===== src/rtl/pe_tile_sched.sv =====
// Tile sequencer for the systolic PE array: clear, skewed FIFO feed, flush, then drain accumulators.
// Feed stalls on any needed empty FIFO; the result drain holds data stable until res_ready.
`timescale 1ns/1ps
module pe_tile_sched #(
  parameter int ROWS      = 4,
  parameter int COLS      = 4,
  parameter int KW        = 32,
  parameter int DW        = 32,
  parameter int FLUSH_CYC = 7
) (
  input  logic            clk,
  input  logic            rst,
  input  logic            start,
  input  logic [KW-1:0]   k_len,
  output logic            busy,
  output logic            done,
  input  logic [ROWS-1:0] data_empty,
  input  logic [COLS-1:0] weight_empty,
  output logic [ROWS-1:0] data_rd,
  output logic [COLS-1:0] weight_rd,
  output logic            pe_en,
  output logic            pe_clr,
  output logic [3:0]      out_sel,
  input  logic [DW-1:0]   pe_result,
  output logic            res_valid,
  input  logic            res_ready,
  output logic [DW-1:0]   res_data,
  output logic [3:0]      res_idx
);

  localparam int MAXRC = (ROWS > COLS) ? ROWS : COLS;
  localparam int NRES  = ROWS * COLS;
  localparam int TW    = KW + 2;
  localparam int FW    = $clog2(FLUSH_CYC + 1);

  typedef enum logic [2:0] {
    S_IDLE,
    S_CLEAR,
    S_FEED,
    S_FLUSH,
    S_SEL,
    S_OUT,
    S_DONE
  } state_t;

  state_t          state, state_nx;
  logic [KW-1:0]   k_q;
  logic [KW:0]     t_q;
  logic [FW-1:0]   f_q;
  logic [3:0]      idx_q;
  logic [DW-1:0]   res_data_q;
  logic [3:0]      res_idx_q;

  logic [TW-1:0]   t_ext, k_ext;
  logic [ROWS-1:0] need_row;
  logic [COLS-1:0] need_col;
  logic            stall, last_step, advance;

  // Compare in a width two bits wider than K so t < K+r cannot wrap for K = 2^KW-1.
  assign t_ext = {1'b0, t_q};
  assign k_ext = {2'b00, k_q};

  always_comb begin
    need_row = '0;
    for (int r = 0; r < ROWS; r++) begin
      need_row[r] = (t_ext >= TW'(r)) && (t_ext < k_ext + TW'(r));
    end
  end

  always_comb begin
    need_col = '0;
    for (int c = 0; c < COLS; c++) begin
      need_col[c] = (t_ext >= TW'(c)) && (t_ext < k_ext + TW'(c));
    end
  end

  assign stall     = (|(need_row & data_empty)) || (|(need_col & weight_empty));
  assign last_step = (t_ext == k_ext + TW'(MAXRC - 2));

  always_comb begin
    state_nx  = state;
    advance   = 1'b0;
    data_rd   = '0;
    weight_rd = '0;
    pe_en     = 1'b0;
    pe_clr    = 1'b0;
    res_valid = 1'b0;
    done      = 1'b0;
    busy      = (state != S_IDLE);
    case (state)
      S_IDLE: begin
        if (start) begin
          state_nx = (k_len == '0) ? S_DONE : S_CLEAR;
        end
      end
      S_CLEAR: begin
        pe_clr   = 1'b1;
        state_nx = S_FEED;
      end
      S_FEED: begin
        if (!stall) begin
          advance   = 1'b1;
          data_rd   = need_row;
          weight_rd = need_col;
          pe_en     = 1'b1;
          if (last_step) begin
            state_nx = S_FLUSH;
          end
        end
      end
      S_FLUSH: begin
        pe_en = 1'b1;
        if (f_q == FW'(FLUSH_CYC - 1)) begin
          state_nx = S_SEL;
        end
      end
      S_SEL: begin
        state_nx = S_OUT;
      end
      S_OUT: begin
        res_valid = 1'b1;
        if (res_ready) begin
          state_nx = (idx_q == 4'(NRES - 1)) ? S_DONE : S_SEL;
        end
      end
      S_DONE: begin
        done     = 1'b1;
        state_nx = S_IDLE;
      end
      default: begin
        state_nx = S_IDLE;
      end
    endcase
  end

  always_ff @(posedge clk) begin
    if (rst) begin
      state      <= S_IDLE;
      k_q        <= '0;
      t_q        <= '0;
      f_q        <= '0;
      idx_q      <= '0;
      res_data_q <= '0;
      res_idx_q  <= '0;
    end else begin
      state <= state_nx;
      case (state)
        S_IDLE: begin
          if (start) begin
            k_q <= k_len;
          end
        end
        S_CLEAR: begin
          t_q <= '0;
        end
        S_FEED: begin
          if (advance) begin
            t_q <= t_q + 1'b1;
            if (last_step) begin
              f_q <= '0;
            end
          end
        end
        S_FLUSH: begin
          f_q <= f_q + 1'b1;
          if (f_q == FW'(FLUSH_CYC - 1)) begin
            idx_q <= '0;
          end
        end
        S_SEL: begin
          // out_sel has been stable for a full cycle, so the mux output is settled here.
          res_data_q <= pe_result;
          res_idx_q  <= idx_q;
        end
        S_OUT: begin
          if (res_ready && (idx_q != 4'(NRES - 1))) begin
            idx_q <= idx_q + 1'b1;
          end
        end
        default: begin
        end
      endcase
    end
  end

  assign out_sel  = idx_q;
  assign res_data = res_data_q;
  assign res_idx  = res_idx_q;

endmodule


===== config.mk =====
export PLATFORM = asap7
export DESIGN_NAME = pe_tile_sched
export DESIGN_NICKNAME = d
export VERILOG_FILES = /design/src/rtl/pe_tile_sched.sv
export SDC_FILE = /design/constraint.sdc
export NUM_CORES = 1
export LEC_CHECK = 0
export BUFFER_PORTS_ARGS = -buffer_cell BUFx4_ASAP7_75t_R
export CORE_MARGIN = 0.5
export CORE_UTILIZATION = 55
export CORNER = WC
export DETAILED_ROUTE_END_ITERATION = 12
export GPL_ROUTABILITY_DRIVEN = 0
export PLACE_DENSITY = 0.77
export SLEW_MARGIN = 20
export SYNTH_ARGS = -nofsm -noshare
export SYNTH_HDL_FRONTEND = slang
export SYNTH_SLANG_ARGS = --single-unit

===== constraint.sdc =====
# times in ps, capacitances in fF
create_clock -name clk -period 1520 [get_ports clk]
set_clock_uncertainty 20 [all_clocks]
set_input_delay 152 -clock clk [delete_from_list [all_inputs] [get_ports clk]]
set_output_delay 152 -clock clk [all_outputs]
set_load 10 [all_outputs]

# Word level (Yosys, flattened, before mapping)
# Index checks and enable logic that the tools add are counted.
op_classes:
  eq_ne: 17
  add_sub_neg: 6
  order_cmp: 7
  n_mux: 24
  reduce_logical: 18
  bitwise: 2
op_table:
  columns: ["op", "n"]
  rows:
  - ["$add 32x2->33 const B", 2]
  - ["$ge 33x2->1 const B", 2]
  - ["$lt 33x33->1", 2]
  - ["$pmux 33 s2", 1]
  - ["$lt 33x34->1", 1]
  - ["$add 32x1->33 const B", 1]
  - ["$add 33x1->33 const B", 1]
  - ["$eq 33x33->1", 1]
  - ["$ge 33x1->1 const B", 1]
  - ["$lt 33x32->1", 1]
  - ["$mux 33", 1]
  - ["$logic_not 32->1", 1]
  - ["$mux 3", 8]
  - ["$pmux 3 s6", 1]
  - ["$mux 4", 4]
  - ["$ne 2x2->1 const B", 7]
  - ["$eq 3x3->1 const B", 4]
  - ["$and 4x4->4", 2]
  - ["$pmux 4 s2", 1]
  - ["$reduce_or 4->1", 2]
  - ["$eq 3x2->1 const B", 2]
  - ["$pmux 3 s2", 1]
  - ["$reduce_and 3->1", 2]
  - ["$reduce_bool 2->1", 3]
  - ["other kinds (14)", 22]
word_totals:
  out_inout_bits: 53
  reg_bits: 111
  word_cells: 81
  inputBits: 76

# Longest topological paths before layout
# Gate-level depths: netlist of the first run.
depth:
  depth_word: 10
  mapped_depth: 20
  mapped_depth_nobuf: 14

# Worst setup path after synthesis of the first run
# No wires, ideal clock.
synth_timing:
  path_type: "reg2out"
  startpoint: "reg k_q[5]"
  endpoint: "out weight_rd[1]"
  slack_ps: 407.5
  stages_incl_launch_ff: 20
  arrival_ps: 940.5
  required_ps: 1348.0
  path_buffers: 6
  path_cell_list: "DFFHQNx1 -> BUFx2 -> OR4x1 -> BUFx2 -> OR4x1 -> BUFx3 -> OR3x1 -> OA211x2 -> AO21x1 -> MAJx2 -> MAJx2 -> AOI21x1 -> AO211x2 -> OAI22x1 -> OR4x1 -> BUFx2 -> INVx1 -> OA211x2 -> BUFx2 -> BUFx2"
synth_between:
  elab_chain_cells: 8
  word_cells_on_any_way: 17
  cone_classes: "3 x add/sub; 4 x order compare; 2 x mux; 2 x bitwise; 6 x reduce/logical"
synth_rtl:
  columns: ["element", "line_no", "text"]
  rows:
  - ["start: declaration", "47", "logic [KW-1:0] k_q;"]
  - ["start signal: assignment", "150", "k_q <= k_len;"]
  - ["$add 32x2->33 / $add 32x1->33 (equally long branches)", "66, 73", null]
  - ["$lt 33x34->1 / $lt 33x33->1 (equally long branches)", "66, 73", null]
  - ["$logic_and 1x1->1", "66, 73", null]
  - ["$and 4x4->4", "77", "assign stall = (|(need_row & data_empty)) || (|(need_col & weight_empty));"]
  - ["$reduce_or 4->1", "77", null]
  - ["$logic_or 1x1->1", "77", null]
  - ["$mux 4 * (2 in a row)", null, null]
  - ["end: declaration", "20", "output logic [COLS-1:0] weight_rd,"]
# Every way passes the cells marked *; elsewhere a longest branch is shown, timed or not.

# Worst setup path after layout of the first run
layout_timing:
  startpoint: "reg k_q[1]"
  endpoint: "out weight_rd[3]"
layout_between:
  elab_chain_cells: 8
  word_cells_on_any_way: 17
  cone_classes: "3 x add/sub; 4 x order compare; 2 x mux; 2 x bitwise; 6 x reduce/logical"
layout_rtl:
  columns: ["element", "line_no", "text"]
  rows:
  - ["$add 32x2->33 / $add 32x1->33 (equally long branches)", "66, 73", null]
  - ["$lt 33x34->1 / $lt 33x33->1 (equally long branches)", "66, 73", null]
  - ["$logic_and 1x1->1", "66, 73", null]
  - ["$and 4x4->4", "77", null]
  - ["$reduce_or 4->1", "77", null]
  - ["$logic_or 1x1->1", "77", null]
  - ["$mux 4 *", "101", "if (!stall) begin"]
  - ["$mux 4 *", "90", "case (state)"]
# Marked as above.

==> key figures, run 1 <==
Run status
  – Status: finished, final reports clean

Timing
  – Period utilisation layout: 0.883
  – Final setup fails: 0
  – Final Hold Viols: 0
  – RSZ-0062 raised after global routing: false
  – Max-slew violations: 0
  – Slew @ Worst Pin: ~230 ps
  – Max Fclk: ~740 MHz
  – Min cycle time layout: about 1300 ps
  – Rel. slew slack: 0.270
  – Hold Slack: approximately 68 ps
  – PnR worst setup slack: between 150 and 200 ps
  – Setup TNS: 0 ps

Logic synthesis
  – Post-synth design cell area: ~160 µm²
  – Yosys cell types: 39
  – Ys Warns: 1
  – Sequential share of the synthesized area: 0.198
  – Commonest register cell after synthesis: DFFHQNx1
  – Syn Nets: between 1.5k and 2k
  – Avg Cell Area, Syn: between 0.1 and 0.15 µm²
  – Largest family of logic cells by synthesized area: compound AO/OA/AOI/OAI gates
  – Compound-Gate Fraction of Synth Area: 0.315
  – Post-synthesis adder-cell area fraction: 0.0233
  – Async set-reset flop share out of synthesis: 0
  – Synthesized netlist cell count: around 1.4k
  – XOR/XNOR share of the synthesized area: 0.0786
  – #FFs+latches synth: around 110
  – Simple-gate area share of the yosys netlist: 0.262

Power and ir drop
  – Leakage: around 2300 nW
  – Worst vdd ir: 1.15 mV
  – Power consumption: 0.330 mW
  – Power Dens Cells: 1960 mW/mm²

Die
  – Initial Util: 0.559
  – Ports: approximately 130
  – Row cnt: 63
  – Die ar.: 332 µm²
  – Chip height: roughly 18 µm
  – Die X-Extent: roughly 18 µm
  – Core ar.: about 300 µm²

Placed design
  – Post-DP HPWL: slightly above 3 mm
  – IO buf count: about 130
  – Dpl ws: between 300 and 400 ps
  – Area post-placement: around 170 µm²
  – Placed Cells: approximately 1.5k

Setup path
  – Top delay family on crit path: simple AND/OR/NAND/NOR gates
  – Crit-path max cell delay: 172 ps
  – CP dominant cell by count: OR3x1
  – CP max FO: 20
  – Critical path class: register to output pin
  – Worst EP required: 1348 ps
  – Worst-path cell chain: OR4x1, OR3x1, OR3x1, AOI21x1, XNOR2x2, AO221x1, OR3x1, NOR2x1, AO211x2, OAI22x1, OR4x1, INVx1, OA211x2, BUFx4
  – Critical Path Start Type: register
  – Crit path DAT: 1171 ps
  – Slowest cell on the critical path: DFFHQNx1
  – CP Capture Type: output pin
  – Critical path buffers and inverters: 2

Clock network
  – CTS Buffer Depth: 2
  – Worst skew pair latency: 108 ps
  – TritonCTS buffer count: 9
  – CTS Hold Bufs: 0
  – CTS tree: built
  – H-tree levels: 3
  – Reg clk slew, reported paths: between 50 and 60 ps
  – Root Buffer: BUFx4
  – Clk sinks: 111
  – # resized after CTS: 0
  – Post-CTS Repair Setup Buffers: 0

Final layout
  – Layout area overhead: 3.21%
  – Ant. Diodes: 0
  – Finished Layout Cells: 1,516
  – Layout cell share with drive strength beyond 1: 0.378
  – Number of fill cells in the layout: between 1.5k and 2k
  – Layout Nets: 1,461
  – Post-route cell area: 169 µm²
  – Layout Utilization: 0.577

Detailed routing
  – Antenna viol nets, final: 0
  – DR vias: roughly 13k
  – Pre-antenna DRT Iters: 4
  – Routed WL: between 3 and 4 mm
  – DRC violations left: 0
  – Wirelength per Cell: 2.60 µm
  – Via density per instance: around 9
  – Initial DRC Count: roughly 340

Global routing
  – Total grt overflow: 0
  – Largest net degree at the start of global routing: 56
  – First-pass GRT wire length: 5.99 mm
  – Global Route Usage Sum: 0.142
  – Vias in the first global route: around 12k

Job
  – Max Cap Viol: 0

Worst hold path
  – Worst Hold Class: input pin to register
cells in the mapped netlist, types with 10 or more instances:
cell      count  area [µm²]
AND4x1       24        2.45
DFFHQNx1    111        32.4
OR5x1        16        1.87
XOR2x2       11        1.76
AND3x1       22        1.92
NAND2x1      69        6.04
OR2x2        47        4.11
AOI21x1      32        3.73
OR4x1        55        5.61
INVx1       125        5.47
BUFx2       197        14.4
NOR2x1       43        3.76
OA211x2      93        10.8
OA21x2       65        6.63
AO21x1      109        9.54
OAI21x1      63        7.35
AO221x1      12        1.75
AND5x1       10        1.17
MAJx2        29        3.81
NOR3x1       14        2.25
AOI22x1      11        1.60
XNOR2x2      69        11.1
AND2x2       30        2.62
OR3x1       112        9.80
layout by cell type (no fill, tap or decap), drive strengths merged, types with 22 or more instances in the layout:
master,instances
AND2,30
AND3,22
AND4,24
AO21,109
AOI21,32
BUF,146
DFFHQN,111
INV,127
MAJ,29
NAND2,69
NOR2,43
OA21,65
OA211,93
OAI21,63
OR2,47
OR3,112
OR4,55
XNOR2,69
flip-flops by register name (all words and copies together) (netlist names):
name      cells
t_q          33
k_q          32
res_data     32
out_sel       4
res_idx       4
f_q           3
state         3
metal layers:
metal  vias up  global-route usage  wire length, µm  share of wire
M1        4967                   -                -              -
M2        7249               0.361             1500           0.38
M3        1109               0.268             1820           0.46
M4          83              0.0451              555           0.14
M5           2              0.0182               56          0.014
M6           0                   0                0              0
M7           -                   0                0              0
path summary, 6_finish.rpt:
check          from            to  slack [ps]  cells past startpoint
max          k_q[1]  weight_rd[3]         177                     14
min             rst       t_q[26]          68                      2
max reg2reg  k_q[1]       t_q[16]         336                     14
min reg2reg  f_q[2]        f_q[2]          90                      2
power breakdown:
group	internal, mW	switching (mW)
Clock	0.0169	0.0261
Sequential	0.0842	0.0269
Combinational	0.0888	0.0851
final cells by class:
| type | instances | area, µm² | share of cell area |
|---|---|---|---|
| tap | 126 | 3.67 | 0.0218 |
| clock inverter | 5 | 1.20 | 0.00710 |
| timing repair buffer | 135 | 13.6 | 0.0806 |
| clock buffer | 11 | 1.47 | 0.00874 |
| inverter | 125 | 5.48 | 0.0325 |
| sequential | 111 | 32.4 | 0.192 |
| multi-input combinational | 1003 | 111 | 0.657 |
logic make-up after synthesis:
kind of cell,after synthesis
and+or+nand+nor,449
AOI/OAI and AO/OA,445
buffers and inverters,326
DFF,111
xor gates and xnor gates,80
adders and majority gates,29
Note: power is estimated with default switching activity, not from simulation.
==> run 2, diff against run 1 <==
CORE_ASPECT_RATIO = 1.1   (was unset)
==> run 2 against run 1 <==
Count of clock-buffer cells in the layout up 2; critical path depth stayed put; die area about the same; sequential power barely moved; sequential share of layout area hardly changed; first-iteration DRC count fell by 19%; combinational power is essentially flat; power up 0.57%; utilization is 0.22 points higher; flip-flop and latch count unchanged; critical path type unchanged.
==> key figures, run 2 (synthesis gave the netlist of run 1 again) <==
Power and ir drop
  – Worst vdd ir: 0.802 mV
  – Leakage: 2350 nW
  – Power Dens Cells: around 2000 mW/mm²
  – Power consumption: ~0.33 mW

Setup path
  – Worst EP required: 1348 ps
  – CP max FO: 17
  – Critical path class: register to output pin
  – Crit path DAT: between 1000 and 1500 ps
  – CP Capture Type: output pin
  – Critical Path Start Type: register

Job
  – Max Cap Viol: 0

Detailed routing
  – DR vias: between 10k and 15k
  – Initial DRC Count: approximately 280
  – Pre-antenna DRT Iters: 6
  – Wirelength per Cell: ~2.6 µm
  – Via density per instance: just under 9
  – Antenna viol nets, final: 0
  – DRC violations left: 0
  – Routed WL: 3.95 mm

Die
  – Initial Util: 0.560
  – Chip height: approximately 19 µm
  – Row cnt: 66
  – Ports: 129
  – Die ar.: between 300 and 400 µm²
  – Die X-Extent: around 17 µm
  – Core ar.: approximately 300 µm²

Final layout
  – Finished Layout Cells: 1,524
  – Post-route cell area: approximately 170 µm²
  – Ant. Diodes: 0
  – Number of fill cells in the layout: about 1.6k
  – Layout cell share with drive strength beyond 1: 0.379
  – Reg with most FFs: t_q
  – Layout Nets: 1,463
  – Commonest non-fill, non-tap cells in the layout: BUFx4 (137), INVx1 (124), OR3x1 (112)
  – Layout Utilization: 0.579
  – Most common cell after layout, fill and taps aside: BUFx4
  – Number of flip-flops under the largest register name: 33
  – Layout area overhead: 3.41%

Timing
  – Max Fclk: 748 MHz
  – Period utilisation layout: 0.880
  – RSZ-0062 raised after global routing: false
  – Setup TNS: 0 ps
  – PnR worst setup slack: 183 ps
  – Hold Slack: around 70 ps
  – Slew @ Worst Pin: between 200 and 250 ps
  – Max-slew violations: 0
  – Rel. slew slack: 0.248
  – Final Hold Viols: 0
  – Min cycle time layout: about 1300 ps
  – Final setup fails: 0

Placed design
  – IO buf count: about 130
  – Post-DP HPWL: about 3.0 mm
  – Placed Cells: between 1.5k and 2k
  – Dpl ws: 320 ps
  – Area post-placement: about 170 µm²

Clock network
  – # resized after CTS: 0
  – CTS tree: built
  – H-tree levels: 3
  – CTS Buffer Depth: 2
  – CTS Hold Bufs: 0
  – Root Buffer: BUFx4
  – TritonCTS buffer count: 9
  – Worst skew pair latency: around 110 ps
  – Reg clk slew, reported paths: ~52 ps
  – Post-CTS Repair Setup Buffers: 0
  – Clk sinks: around 110

Run status
  – Status: finished, final reports clean

Global routing
  – Total grt overflow: 0
  – First-pass GRT wire length: between 6 and 7 mm
  – Global Route Usage Sum: 0.142
  – Largest net degree at the start of global routing: between 50 and 60
  – Vias in the first global route: 11.8k

Worst hold path
  – Worst Hold Class: input pin to register
## run 2: where the power goes
part / switching [mW] / internal [mW] / leakage, nW / total (mW)
combinational: 0.0854 / 0.0889 / 2020 / 0.176
sequential: 0.0261 / 0.0842 / 289 / 0.111
clock: 0.0245 / 0.0209 / 41.9 / 0.0454
total: 0.136 / 0.194 / 2350 / 0.332
## run 2: cell type report
type                            instances  area (µm²)  area share
Clock inverter                          3       0.744     0.00440
Multi-Input combinational cell       1003         111       0.656
Sequential cell                       111        32.4       0.192
Tap cell                              132        3.85      0.0228
Clock buffer                           13        1.94      0.0115
Inverter                              125        5.48      0.0325
Timing Repair Buffer                  137        13.7      0.0813
## run 2: critical path, stage by stage, from the launching register on
cell and delay (ps):
DFFHQNx1 163, OR4x1 148, OR4x1 125, OA21x2 54, XNOR2x2 42, OR5x1 72
OR3x1 53, OA21x2 42, OAI21x1 16, AOI221x1 40, OA211x2 67, OR4x1 98
INVx1 31, OA211x2 47, BUFx4 53
## run 2: worst paths after layout
check                           cells past startpoint    from           end  slack [ps]
worst max-delay path                               14  k_q[5]  weight_rd[3]         183
worst min register to register                      2  f_q[1]        f_q[1]          92
worst max register to register                     15  k_q[1]       t_q[10]         299
worst min-delay path                                2     rst      state[2]          72
## run 2: routing by layer
layer | global-route usage | wire length, µm
M2 | 0.322 | 1360
M3 | 0.295 | 1980
M5 | 0.0278 | 107
M6 | 0 | 0
M7 | 0 | 0
M4 | 0.0398 | 500
==> run 3, diff against run 2 <==
clock period = 1430 ps   (was 1520 ps; I/O delays follow)
==> run 3 against run 2 <==
Die area unchanged; final area about the same; flip-flop and latch count unchanged; critical path type unchanged; worst hold slack got worse by 8.1 ps; sequential power increased by 6%; combinational power increased by 7%; worst setup slack got worse by 88 ps; register-to-register slack got worse by 110 ps; critical path depth unchanged; sequential share of layout area about the same; via count decreased by 0.25%.
==> key figures, run 3 (synthesis gave the netlist of run 1 again) <==
Run status
  – Status: finished, final reports clean

Timing
  – RSZ-0062 raised after global routing: false
  – Final setup fails: 0
  – Max Fclk: between 700 and 800 MHz
  – Period utilisation layout: 0.934
  – Min cycle time layout: roughly 1300 ps
  – Slew @ Worst Pin: 244 ps
  – Final Hold Viols: 0
  – PnR worst setup slack: around 95 ps
  – Setup TNS: 0 ps
  – Rel. slew slack: 0.236
  – Max-slew violations: 0

Worst hold path
  – Hold Crit Start: rst
  – Worst Hold Class: input pin to register

Power and ir drop
  – Leakage: around 2400 nW
  – Worst vdd ir: 0.840 mV
  – Power Dens Cells: between 2000 and 2500 mW/mm²
  – Power consumption: between 0.3 and 0.4 mW

Detailed routing
  – Via density per instance: between 8 and 9
  – Antenna viol nets, final: 0
  – Initial DRC Count: slightly above 300
  – Wirelength per Cell: around 2.6 µm
  – DRC violations left: 0
  – Routed WL: between 3 and 4 mm
  – Pre-antenna DRT Iters: 4
  – DR vias: approximately 13k

Clock network
  – CTS Hold Bufs: 0
  – H-tree levels: 3
  – Reg clk slew, reported paths: ~52 ps
  – CTS tree: built
  – # resized after CTS: 0
  – TritonCTS buffer count: 9
  – Clk sinks: around 110
  – Root Buffer: BUFx4
  – CTS Buffer Depth: 2
  – Worst skew pair latency: around 100 ps
  – Post-CTS Repair Setup Buffers: 0

Die
  – Initial Util: 0.560
  – Die X-Extent: about 17 µm
  – Core ar.: between 200 and 300 µm²
  – Row cnt: 66
  – Ports: about 130
  – Chip height: around 19 µm
  – Die ar.: approximately 330 µm²

Final layout
  – Number of flip-flops under the largest register name: 33
  – Layout area overhead: 3.35%
  – Reg with most FFs: t_q
  – Layout cell share with drive strength beyond 1: 0.379
  – Commonest non-fill, non-tap cells in the layout: BUFx4 (137), INVx1 (124), OR3x1 (112)
  – Layout Nets: between 1k and 1.5k
  – Ant. Diodes: 0
  – Most common cell after layout, fill and taps aside: BUFx4

Setup path
  – Critical Path Start Type: register
  – Worst-path cell chain: OR5x1, OR4x1, OA21x2, XNOR2x2, OA21x2, AND4x1, AND4x1, AO221x1, AO211x2, OAI22x1, OR4x1, INVx1, OA211x2, BUFx4
  – Top delay family on crit path: simple AND/OR/NAND/NOR gates
  – Crit. Startpoint: k_q[1]
  – Reg-to-reg startpoint: k_q[1]
  – Crit path DAT: around 1200 ps
  – Critical path buffers and inverters: 2
  – Critical path class: register to output pin
  – FF-to-FF setup slack: ~190 ps
  – Worst EP required: roughly 1300 ps
  – Crit-path max cell delay: about 170 ps
  – CP Capture Type: output pin
  – Slowest cell on the critical path: DFFHQNx1
  – CP max FO: 20

Placed design
  – IO buf count: approximately 130
  – Post-DP HPWL: between 3 and 4 mm
  – Dpl ws: about 220 ps

Global routing
  – Vias in the first global route: 11.9k
  – Total grt overflow: 0
  – Global Route Usage Sum: 0.140
  – Largest net degree at the start of global routing: 42
  – First-pass GRT wire length: around 6 mm

Job
  – Max Cap Viol: 0
-- run 3: changes by cell type in the layout (fill, tap and decap cells not counted), moves of 2 or more --
cell / change
BUFx4f: +2
INVx6: +2
BUFx2: -2
BUFx10: +2
-- run 3: final timing paths --
kind / endpoint / cells after the start
min reg2reg: f_q[2] / 2
max reg2reg: t_q[11] / 15
min: f_q[0] / 2
max: data_rd[3] / 14
-- run 3: area by class of cell --
| cell class | count | area, µm² |
|---|---|---|
| Timing Repair Buffer | 138 | 14.1 |
| Fill cell | 1556 | 123 |
| Multi-Input combinational cell | 1003 | 111 |
| Clock inverter | 3 | 0.583 |
| Clock buffer | 13 | 1.66 |
| Inverter | 125 | 5.48 |
| Tap cell | 132 | 3.85 |
| Sequential cell | 111 | 32.4 |
-- run 3: per-stage QoR --
stage | cells | util | cell area [µm²] | hold slack, ps
6_report | 1525 | 0.579 | 169 | 63.4
5_1_grt | 1525 | 0.579 | 169 | 58.3
4_1_cts | 1523 | 0.577 | 168 | 61.0
3_5_place_dp | 1507 | 0.570 | 166 | 90.0
3_3_place_gp | 1507 | 0.570 | 166 | 90.1
2_1_floorplan | 1440 | - | 163 | 83.2
-- run 3: layer usage --
layer | wire [µm] | share of wire | vias to the layer above | GRT usage
M1 | - | - | 4973 | -
M2 | 1370 | 0.35 | 7190 | 0.320
M3 | 1970 | 0.50 | 1094 | 0.291
M4 | 475 | 0.12 | 109 | 0.0372
M7 | 0 | 0 | - | 0
M6 | 0 | 0 | 0 | 0
M5 | 100 | 0.025 | 0 | 0.0277
-- run 3: where the power goes --
part,total (mW),internal [mW],switching (mW)
combinational,0.189,0.0957,0.0912
sequential,0.118,0.0895,0.0279
clock,0.0441,0.0184,0.0257
